[src/rtl/busca_instrucao.sv]
// busca_instrucao: fetches 8-bit words from instruction memory at pc and issues {opcode, immediate} downstream with a valid/ready handshake
//   in : clk, reset (sync, active-high), executar (run enable), mem_rdata/mem_ack (memory read response), instr_ready (downstream accept)
//   out: mem_addr/mem_rd (memory read request), instrucao/imediato/instr_valid (issued instruction), pc, instr_count (accepted, saturating)
module busca_instrucao (
   input  logic       clk,
   input  logic       reset,
   input  logic       executar,
   output logic [3:0] mem_addr,
   output logic       mem_rd,
   input  logic [7:0] mem_rdata,
   input  logic       mem_ack,
   output logic [3:0] instrucao,
   output logic [3:0] imediato,
   output logic       instr_valid,
   input  logic       instr_ready,
   output logic [3:0] pc,
   output logic [7:0] instr_count
);
   typedef enum logic [1:0] {OCIOSO, BUSCA, EMITE} state_t;
   state_t     r_state, w_next;
   logic [3:0] r_pc;
   logic [7:0] r_ir, r_count;
   logic       w_acc;
   always_ff @(posedge clk) begin
      if (reset) begin
         r_state <= OCIOSO;
         r_pc    <= '0;
         r_ir    <= '0;
         r_count <= '0;
      end else begin
         r_state <= w_next;
         if (r_state == BUSCA && mem_ack) r_ir <= mem_rdata;
         if (w_acc) begin
            r_pc    <= (r_ir[7:4] == 4'b0111) ? r_ir[3:0] : r_pc + 4'd1;
            r_count <= (r_count == 8'hFF) ? r_count : r_count + 8'd1;
         end
      end
   end
   // the IR only changes when leaving BUSCA, so it doubles as the held issue register
   always_comb begin
      w_acc       = r_state == EMITE && instr_ready;
      w_next      = r_state == OCIOSO ? (executar ? BUSCA : OCIOSO) :
                    r_state == BUSCA  ? (mem_ack ? EMITE : BUSCA) :
                    w_acc             ? (executar ? BUSCA : OCIOSO) : EMITE;
      mem_rd      = r_state == BUSCA;
      instr_valid = r_state == EMITE;
      mem_addr    = r_pc;
      pc          = r_pc;
      instrucao   = r_ir[7:4];
      imediato    = r_ir[3:0];
      instr_count = r_count;
   end
endmodule

[config.mk]
export PLATFORM = ihp-sg13g2
export DESIGN_NAME = busca_instrucao
export DESIGN_NICKNAME = d
export VERILOG_FILES = /design/src/rtl/busca_instrucao.sv
export SDC_FILE = /design/constraint.sdc
export NUM_CORES = 1
export LEC_CHECK = 0
export BUFFER_PORTS_ARGS = -buffer_cell sg13g2_buf_2
export CAP_MARGIN = 15
export CORE_MARGIN = 20
export CORE_UTILIZATION = 46
export DETAILED_ROUTE_END_ITERATION = 7
export GPL_TIMING_DRIVEN = 0
export HOLD_SLACK_MARGIN = 0.03
export PLACE_DENSITY = 0.76
export REMOVE_ABC_BUFFERS = 1
export SLEW_MARGIN = 20
export SYNTH_ARGS = -nofsm -noshare
export SYNTH_HDL_FRONTEND = slang
export SYNTH_SLANG_ARGS = --single-unit
export TNS_END_PERCENT = 10
[constraint.sdc]
create_clock -name clk -period 1.03 [get_ports clk]
set_clock_uncertainty 0.1 [all_clocks]
set_input_delay 0.103 -clock clk [delete_from_list [all_inputs] [get_ports clk]]
set_output_delay 0.103 -clock clk [all_outputs]
set_load 0.01 [all_outputs]
==> results of run 1 <==
[sequential cells by signal (all words and copies together) (netlist names)]
register and flops:
instr_count 8, mem_addr 4, r_ir 8, r_state 2
[power breakdown]
part / internal [uW] / switching, uW / total (uW)
registers: 1170 / 10.4 / 1180
clock network: 103 / 181 / 284
logic: 55.8 / 55.5 / 111
total: 1330 / 247 / 1570
[worst max-delay path: stages, from the launching register on]
cell	delay, ns
sg13g2_dfrbpq_2	0.22
sg13g2_nand3b_1	0.15
sg13g2_buf_4	0.12
sg13g2_nor3_2	0.14
sg13g2_and4_1	0.19
sg13g2_nor3_1	0.04
[cells in the final DEF (no fill, tap or decap), drive strengths merged]
cell and n:
buf 52, nand2 23, tiehi 22, dfrbpq 22, a21oi 20, nor3 9
nor2 8, inv 8, o21ai 8, dlygate4sd3 8, nor2b 7, a22oi 5
and2 4, and4 3, and3 2, or2 2, nand2b 2, nand4 1
nand3b 1, xnor2 1, nand3 1
[per-layer routing]
layer | vias up | share of wire [%] | global-route usage [%]
Metal5 | - | 0 | 0
Metal3 | 24 | 40 | 8.10
Metal2 | 468 | 58 | 14.4
Metal1 | 598 | - | -
Metal4 | 0 | 1.7 | 0.305
[through the flow]
step | cell area, sq um | util, % | setup slack, ns | power, uW | setup TNS (ns)
final | 2780 | 64.8 | -0.0412 | 1570 | -0.150
after global routing | 2780 | 64.8 | -0.0947 | 1630 | -1.08
after CTS | 2770 | 64.6 | -0.0501 | 1590 | -0.141
after detailed placement | 2540 | 59.2 | -0.248 | 1290 | -1.11
after global placement | 2500 | 58.3 | -0.261 | 1280 | -2.06
after floorplan | 2160 | - | -0.0892 | 1240 | -0.318
[final cells by class]
cell class                      instances  area (sq um)  share of cell area, %
Clock inverter                          2          10.9                  0.392
Tie cell                               22           160                   5.74
Sequential cell                        22          1080                   38.9
Timing Repair Buffer                   55           552                   19.8
Multi-Input combinational cell         97           898                   32.3
Inverter                                6          32.7                   1.17
Clock buffer                            5          45.4                   1.63
[cells by family (layout without fill, tap and decap cells)]
| kind of cell | Yosys count | after routing | share of synthesized area, % |
|---|---|---|---|
| flops | 22 | 22 | 51.9 |
| xor+xnor | 1 | 1 | 0.699 |
| simple gates | 63 | 63 | 27.1 |
| compound gates | 33 | 33 | 14.8 |
| buf+inv | 15 | 68 | 5.15 |
| other cells | 1 | 22 | 0.349 |
[timing repair]
| item | in CTS | in global routing |
|---|---|---|
| gates cloned | 0 | 0 |
| resized for setup | 5 | 2 |
| hold buffers | 8 | 0 |
| setup buffers | 4 | 1 |
| pin swaps | 7 | 6 |
| endpoints found under the hold margin | 8 | 0 |
| endpoints found under the setup margin | 10 | 20 |
[cell usage after synthesis, types with 3 or more instances]
library cell     number
sg13g2_o21ai_1        8
sg13g2_and4_1         3
sg13g2_a22oi_1        5
sg13g2_inv_1          6
sg13g2_nor2_1         8
sg13g2_nor3_1         7
sg13g2_nor2b_1        6
sg13g2_a21oi_1       20
sg13g2_and2_1         4
sg13g2_nand2_1       23
sg13g2_dfrbpq_1      22
sg13g2_buf_1          7
[worst max path at each step]
stage / end / cells past startpoint
after global placement: instr_count[6] / 4
after floorplan: instr_count[6] / 4
after global routing: instr_count[6] / 5
after detailed placement: instr_count[6] / 5
after CTS: instr_count[6] / 5
final: instr_count[6] / 5
==> results.tsv, run 1 <==
metric	value	unit
status	finished with violations	
violations	setup timing	
final.fill_count	228	
worstSetupStartpointType	flop	
static-leakage-power	0.107	uW
die_width	107	microns
pin_count_of_the_biggest_net_entering_global_routing	9	
drc_violations	0	
track_usage	5.50	%
synth_flop_cell	sg13g2_dfrbpq_1	
crit_start	r_state[0]	
finalNetCount	222	
hold_class	input port to flop	
post-dp-hpwl	3230	microns
max_freq	0.933	GHz
rows	17	
routed_wirelength	4250	microns
synthesis.yosys.warnings	1	
cts_tree	built	
synth_area_per_cell	15.4	sq um
gr-total-overflow	0	
io-pin-count	39	
clock_path_buffers	2	
worstMarginPinSlew	0.220	ns
worstRegToRegCells	5	
avgViaCountPerCell	5.22	
antenna_found_initial	0	
num_tap_cells	0	
route.vias.total	1090	
finalCriticalPeriod	1.07	ns
synth.largest_area_cell	sg13g2_dfrbpq_1	
num_antenna_cells	0	
clk_pin_slew	0.06	ns
finalHoldViolations	0	
min_from	instr_ready	
worst-path-max-fanout	6	
dieHeight	107	microns
initial_utilization	48.5	%
max-cap-violations	0	
post-route-worst-setup-slack	-0.0412	ns
synth.ff_latch_count	22	
synth.top_cell.area_share	51.9	%
netlist_instances	135	
synth-seq-area-share	51.9	%
wl_metal3	1710	microns
vdd.ir_drop.worst	3.04	mV
cell_count_post_placement	190	
detail_route.first_pass.iterations	4	
die_area	11500	sq um
antenna_left	0	
drt-initial-drc-count	45	
pwr_density	566	nW/um^2
synth_area_leaders	sg13g2_dfrbpq_1 52%, sg13g2_a21oi_1 8.7%, sg13g2_nand2_1 8.0%	
worst-endpoint-arrival	1.05	ns
wl_metal4	71	microns
worst_skew_pair.late_latency	0.19	ns
core_box_area	4290	sq um
whs_path_depth	3	
reg2reg_slack	-0.04	ns
fin_crit_sh	104	%
worst-setup-path-type	flop to flop	
min_to	r_state[1]	
via_count_of_the_first_global_routing_pass	1117	
clock-root-buffer	sg13g2_buf_2	
max_fanout_violation_count	0	
worst_ep_required_time	1.01	ns
setup_viol_count_final	9	
instances_no_fill	209	
r2r-end	instr_count[6]	
setup.worst_path.end_class	flop	
syn2layout_area_growth	33.8	%
critical_path.reg2reg.startpoint	r_state[0]	
cts_num_sinks	22	
maxSlewViolCount	0	
detail_route.wl_per_cell	20.3	microns
layout-drive-gt1-share	25.4	%
timing.hold.ws	0.0475	ns
timing.slew.headroom	91.2	%
htree_levels	2	
synth_cell_types	24	
grt_first_pass_wirelength	6830	microns
length_of_routed_wiring_on_metal2	2470	microns
grt_setup_unrepaired	true	
syn_area	2080	sq um
io_buffer_count	38	
gp_routability_congestion	0.527	
cts-buffers-inserted	5	
(Power assumes the default switching activity.)
==> run 2, diff against run 1 <==
Settings changed: RECOVER_POWER set to 50.
==> results.tsv, run 2 (synthesis results as in run 1) <==
metric	value	unit	change
num_antenna_cells	0		unchanged
track_usage	5.50	%	unchanged
crit_start	r_state[0]		
min_from	instr_ready		
whs_path_depth	3		unchanged
p_clk_share	18.2	%	+0.2 points
timing.slew.headroom	91.2	%	about the same
cts_tree	built		
max-cap-violations	0		unchanged
clock_path_buffers	2		unchanged
max_fanout_violation_count	0		unchanged
switchingPower	248	uW	+0.65%
seq_power_share	74.9	%	about the same
syn2layout_area_growth	32.8	%	
htree_levels	2		unchanged
worstRegToRegCells	5		unchanged
min_to	r_state[1]		
worst_ep_required_time	1.01	ns	about the same
gp_routability_congestion	0.527		unchanged
post-dp-hpwl	3230	microns	unchanged
power.total	1570	uW	about the same
internal_power	1330	uW	-0.15%
pwr_density	571	nW/um^2	+0.77%
routed_wirelength	4260	microns	about the same
worst-path-max-fanout	6		unchanged
critical_path.reg2reg.startpoint	r_state[0]		
static-leakage-power	0.106	uW	-0.61%
initial_utilization	48.5	%	unchanged
reg2reg_slack	-0.04	ns	about the same
hold_class	input port to flop		
worstSetupStartpointType	flop		
comb_power_share	7.0	%	about the same
violations	setup timing		
status	finished with violations		
r2r-end	instr_count[6]		
core_box_area	4290	sq um	unchanged
drc_violations	0		unchanged
dieHeight	107	microns	unchanged
postPlaceCellArea	2540	sq um	unchanged
grt_first_pass_wirelength	6830	microns	unchanged
fin_area	2760	sq um	-0.78%
detail_route.wl_per_cell	20.4	microns	about the same
clock-root-buffer	sg13g2_buf_2		
clk_pin_slew	0.06	ns	about the same
worst_skew_pair.late_latency	0.20	ns	about the same
rows	17		unchanged
grt_setup_unrepaired	true		
cts_num_sinks	22		unchanged
antenna_found_initial	0		unchanged
instances_no_fill	209		unchanged
gr-total-overflow	0		unchanged
die_area	11500	sq um	unchanged
post-route-worst-setup-slack	-0.0358	ns	+0.00544 ns
layout_commonest_cell	sg13g2_buf_2		
io-pin-count	39		unchanged
io_buffer_count	38		unchanged
cts-buffers-inserted	5		unchanged
finalCriticalPeriod	1.07	ns	-0.00544 ns
timing.hold.ws	0.0471	ns	-0.000403 ns
avgViaCountPerCell	5.20		-0.37%
layout-drive-gt1-share	19.6	%	-5.7 points
die_width	107	microns	unchanged
max_freq	0.938	GHz	+0.51%
worstMarginPinSlew	0.220	ns	+0.0000825 ns
fin_crit_sh	103	%	-0.53 points
finalNetCount	222		unchanged
via_count_of_the_first_global_routing_pass	1117		unchanged
worst-setup-path-type	flop to flop		
maxSlewViolCount	0		unchanged
antenna_left	0		unchanged
worst-endpoint-arrival	1.04	ns	about the same
setup_viol_count_final	9		unchanged
cell_count_post_placement	190		unchanged
finalHoldViolations	0		unchanged
route.vias.total	1086		-0.37%
pin_count_of_the_biggest_net_entering_global_routing	9		unchanged
p_sw_share	15.8	%	+0.11 points
vdd.ir_drop.worst	3.04	mV	about the same
drt-initial-drc-count	51		+13%
num_tap_cells	0		unchanged
setup.worst_path.end_class	flop		
layout_common_cells	33 x sg13g2_buf_2, 23 x sg13g2_nand2_1, 22 x sg13g2_tiehi, 20 x sg13g2_dfrbpq_1, 19 x sg13g2_a21oi_1		
detail_route.first_pass.iterations	4		unchanged
==> run 2: cell types whose count changed in the layout (fill, tap and decap cells not counted) <==
cell / before / now
sg13g2_buf_2: 45 / 33
sg13g2_buf_1: 6 / 18
==> run 2: layer usage <==
metal / global-route usage (%) / up-vias / wire length, microns
Metal3: 8.10 / 20 / 1710
Metal4: 0.305 / 0 / 73
Metal5: 0 / - / 0
Metal2: 14.4 / 467 / 2470
Metal1: - / 599 / -
==> run 2: worst max path at each step <==
stage,cells past startpoint,slack (ns),to
4_1_cts,5,-0.05,instr_count[6]
3_3_place_gp,4,-0.26,instr_count[6]
6_report,5,-0.04,instr_count[6]
2_1_floorplan,4,-0.09,instr_count[6]
5_1_grt,5,-0.09,instr_count[6]
3_5_place_dp,5,-0.25,instr_count[6]
==> run 2: area by class of cell <==
class,count,area (sq um)
fillers,235,1530
flip-flops and latches,22,1080
multi-input cells,97,898
repair buffers,55,530
tie cells,22,160
clock buffers,5,45.4
inverters,6,32.7
clock inverters,2,10.9
==> run 2: power by group through the flow <==
stage | clock, uW | sequential, uW | combinational [uW]
2_1_floorplan | 0 | 1200 | 37.5
3_3_place_gp | 0 | 1200 | 82.6
4_1_cts | 299 | 1180 | 109
6_report | 286 | 1180 | 109
3_5_place_dp | 0 | 1200 | 88.2
5_1_grt | 329 | 1180 | 123
==> run 2: through the flow <==
| stage | setup slack (ns) | TNS (ns) | utilization, % |
|---|---|---|---|
| after floorplan | -0.0892 | -0.318 | - |
| after global placement | -0.261 | -2.06 | 58.3 |
| after detailed placement | -0.248 | -1.11 | 59.2 |
| after CTS | -0.0501 | -0.141 | 64.6 |
| after global routing | -0.0945 | -1.08 | 64.3 |
| final | -0.0358 | -0.113 | 64.3 |
==> run 2: worst max-delay path, stage by stage, from the launching register on <==
cell and delay (ns):
sg13g2_dfrbpq_2 0.22, sg13g2_nand3b_1 0.15, sg13g2_buf_4 0.12, sg13g2_nor3_2 0.13, sg13g2_and4_1 0.19, sg13g2_nor3_1 0.04
==> run 2: what timing repair did <==
action	in CTS	in global routing
endpoints found under the hold margin	8	0
gates resized for setup	5	2
setup buffers	4	1
hold buffers	8	0
endpoints found under the setup margin	10	20
pin swaps	7	6
==> run 3, diff against run 2 <==
Settings changed: CORE_UTILIZATION 46 to 40, HOLD_SLACK_MARGIN 0.03 to unset, PLACE_DENSITY 0.76 to 0.68.
==> results.tsv, run 3 (synthesis results as in run 1) <==
metric	value	unit	change
finalCriticalPeriod	1.07	ns	+0.00403 ns
maxSlewViolCount	0		unchanged
crit_slowest_cell	sg13g2_dfrbpq_2		
layout-drive-gt1-share	24.5	%	+4.9 points
post-route-worst-setup-slack	-0.0398	ns	-0.00403 ns
num_tap_cells	0		unchanged
detail_route.wl_per_cell	21.9	microns	+7.4%
cts_num_sinks	22		unchanged
timing.slew.headroom	92.6	%	+1.4 points
num_antenna_cells	0		unchanged
critical_path.reg2reg.startpoint	r_state[0]		
worstMarginPinSlew	0.185	ns	-0.0353 ns
core_box_area	4870	sq um	+13%
dieHeight	112	microns	+4.5%
hold_class	input port to flop		
timing.hold.ws	0.00344	ns	-0.0436 ns
vdd.ir_drop.worst	6.10	mV	+100%
routed_wirelength	4730	microns	+11%
max_stage_delay	0.19	ns	-0.03 ns
setup.worst_path.end_class	flop		
final_util	58.8	%	-5.5 points
io_buffer_count	38		unchanged
worstRegToRegCells	6		+1
track_usage	5.44	%	-0.053 points
worstPathCellList	nand3b_1, buf_4, nor3_2, buf_1, nor2_1, nor3_1		
buffering_stage_count_on_the_worst_path_with_inverters_included	2		+1
worst_path_dominant_cell_family	simple AND/OR/NAND/NOR gates		
die_width	112	microns	+4.5%
max_fanout_violation_count	0		unchanged
pin_count_of_the_biggest_net_entering_global_routing	9		unchanged
io-pin-count	39		unchanged
setup_viol_count_final	5		-4
worst_ep_required_time	0.98	ns	-0.03 ns
worst-setup-path-type	flop to flop		
drc_violations	0		unchanged
globalRoutemetal2Util	14.8	%	+0.38 points
cell_count_post_placement	190		unchanged
antenna_left	0		unchanged
gp_routability_congestion	0.531		+0.78%
worst-endpoint-arrival	1.02	ns	-0.02 ns
max-cap-violations	0		unchanged
initial_utilization	42.7	%	-5.8 points
drt-initial-drc-count	44		-14%
fin_crit_sh	104	%	+0.39 points
worst_skew_pair.late_latency	0.19	ns	about the same
grt_util_metal4	0.0781	%	-0.23 points
layout_common_cells	31 x sg13g2_buf_2, 23 x sg13g2_buf_1, 22 x sg13g2_nand2_1, 22 x sg13g2_tiehi, 19 x sg13g2_a21oi_1		
clk_pin_slew	0.04	ns	-0.02 ns
gr-total-overflow	0		unchanged
finalNetCount	229		+3.2%
static-leakage-power	0.138	uW	+30%
post-dp-hpwl	3470	microns	+7.3%
min_to	r_ir[6]		
finalHoldViolations	0		unchanged
worstSetupStartpointType	flop		
grt_setup_unrepaired	true		
grt_first_pass_wirelength	7500	microns	+9.8%
via_count_of_the_first_global_routing_pass	1140		+2.1%
reg2reg_slack	-0.04	ns	about the same
cts_tree	built		
whs_path_depth	3		unchanged
rows	18		+1
max_freq	0.935	GHz	-0.38%
most_crowded_layer_gr	Metal2		
clock_path_buffers	2		unchanged
r2r-end	instr_count[5]		
syn2layout_area_growth	37.8	%	
avgViaCountPerCell	5.25		+0.95%
gr-usage-metal3	7.82	%	-0.28 points
detail_route.first_pass.iterations	4		unchanged
pwr_density	583	nW/um^2	+2.2%
min_from	mem_rdata[6]		
route.vias.total	1133		+4.3%
instances_no_fill	216		+3.3%
htree_levels	2		unchanged
die_area	12600	sq um	+9.3%
layout_commonest_cell	sg13g2_buf_2		
clock-root-buffer	sg13g2_buf_4		
status	finished with violations		
cts-buffers-inserted	5		unchanged
worst-path-max-fanout	5		-1
violations	setup timing		
power.total	1670	uW	+6.1%
antenna_found_initial	0		unchanged
-- run 3: cell count changes in the layout (fill, tap and decap cells not counted), sizes merged --
cell and delta:
buf +8, dlygate4sd3 -1
-- run 3: layer usage --
| metal | part of all wire (%) | up-vias | wire length (microns) |
|---|---|---|---|
| Metal5 | 0.21 | - | 10 |
| Metal3 | 39 | 28 | 1860 |
| Metal2 | 58 | 489 | 2740 |
| Metal1 | - | 612 | - |
| Metal4 | 2.5 | 4 | 120 |
-- run 3: stage by stage --
step	TNS (ns)	instance area, sq um	worst slack (ns)
6_report	-0.122	2860	-0.0398
5_1_grt	-0.601	2860	-0.100
4_1_cts	-0.0410	2860	-0.0175
3_5_place_dp	-1.10	2540	-0.258
3_3_place_gp	-2.06	2500	-0.261
2_1_floorplan	-0.318	2160	-0.0892
-- run 3: worst min-delay path, delay by kind of cell --
kind	cells	cell delay (ns)
AOI/OAI and AO/OA	1	0.06
buffers and inverters	1	0.06
and+or+nand+nor	1	0.04
-- run 3: repair_timing --
action                                 4_1_cts  5_1_grt
resized for setup                           13        4
setup buffers                               11        1
setup endpoints to repair                   11       20
hold buffers                                 7        0
pin swaps                                    5        3
endpoints found under the hold margin        7        0
-- run 3: area by class of cell --
| class | count | area (sq um) |
|---|---|---|
| timing repair buffer | 62 | 577 |
| inverter | 6 | 32.7 |
| multi-input combinational | 97 | 922 |
| clock inverter | 2 | 10.9 |
| tie | 22 | 160 |
| clock buffer | 5 | 72.6 |
| fill | 278 | 2000 |
| sequential | 22 | 1090 |
-- run 3: worst max-delay path by stage --
stage	end	cells past startpoint	startpoint	slack [ns]
finish	instr_count[5]	6	r_state[0]	-0.04
global route	instr_count[6]	6	r_state[0]	-0.10
CTS	instr_count[6]	6	r_state[0]	-0.02
floorplan	instr_count[6]	4	r_state[1]	-0.09
detailed placement	instr_count[6]	5	r_state[0]	-0.26
global placement	instr_count[6]	4	r_state[1]	-0.26
-- run 3: report_power, final --
group          switching (uW)  internal, uW
sequential               8.41          1180
combinational            61.1          55.5
clock                     182           185
total                     252          1420
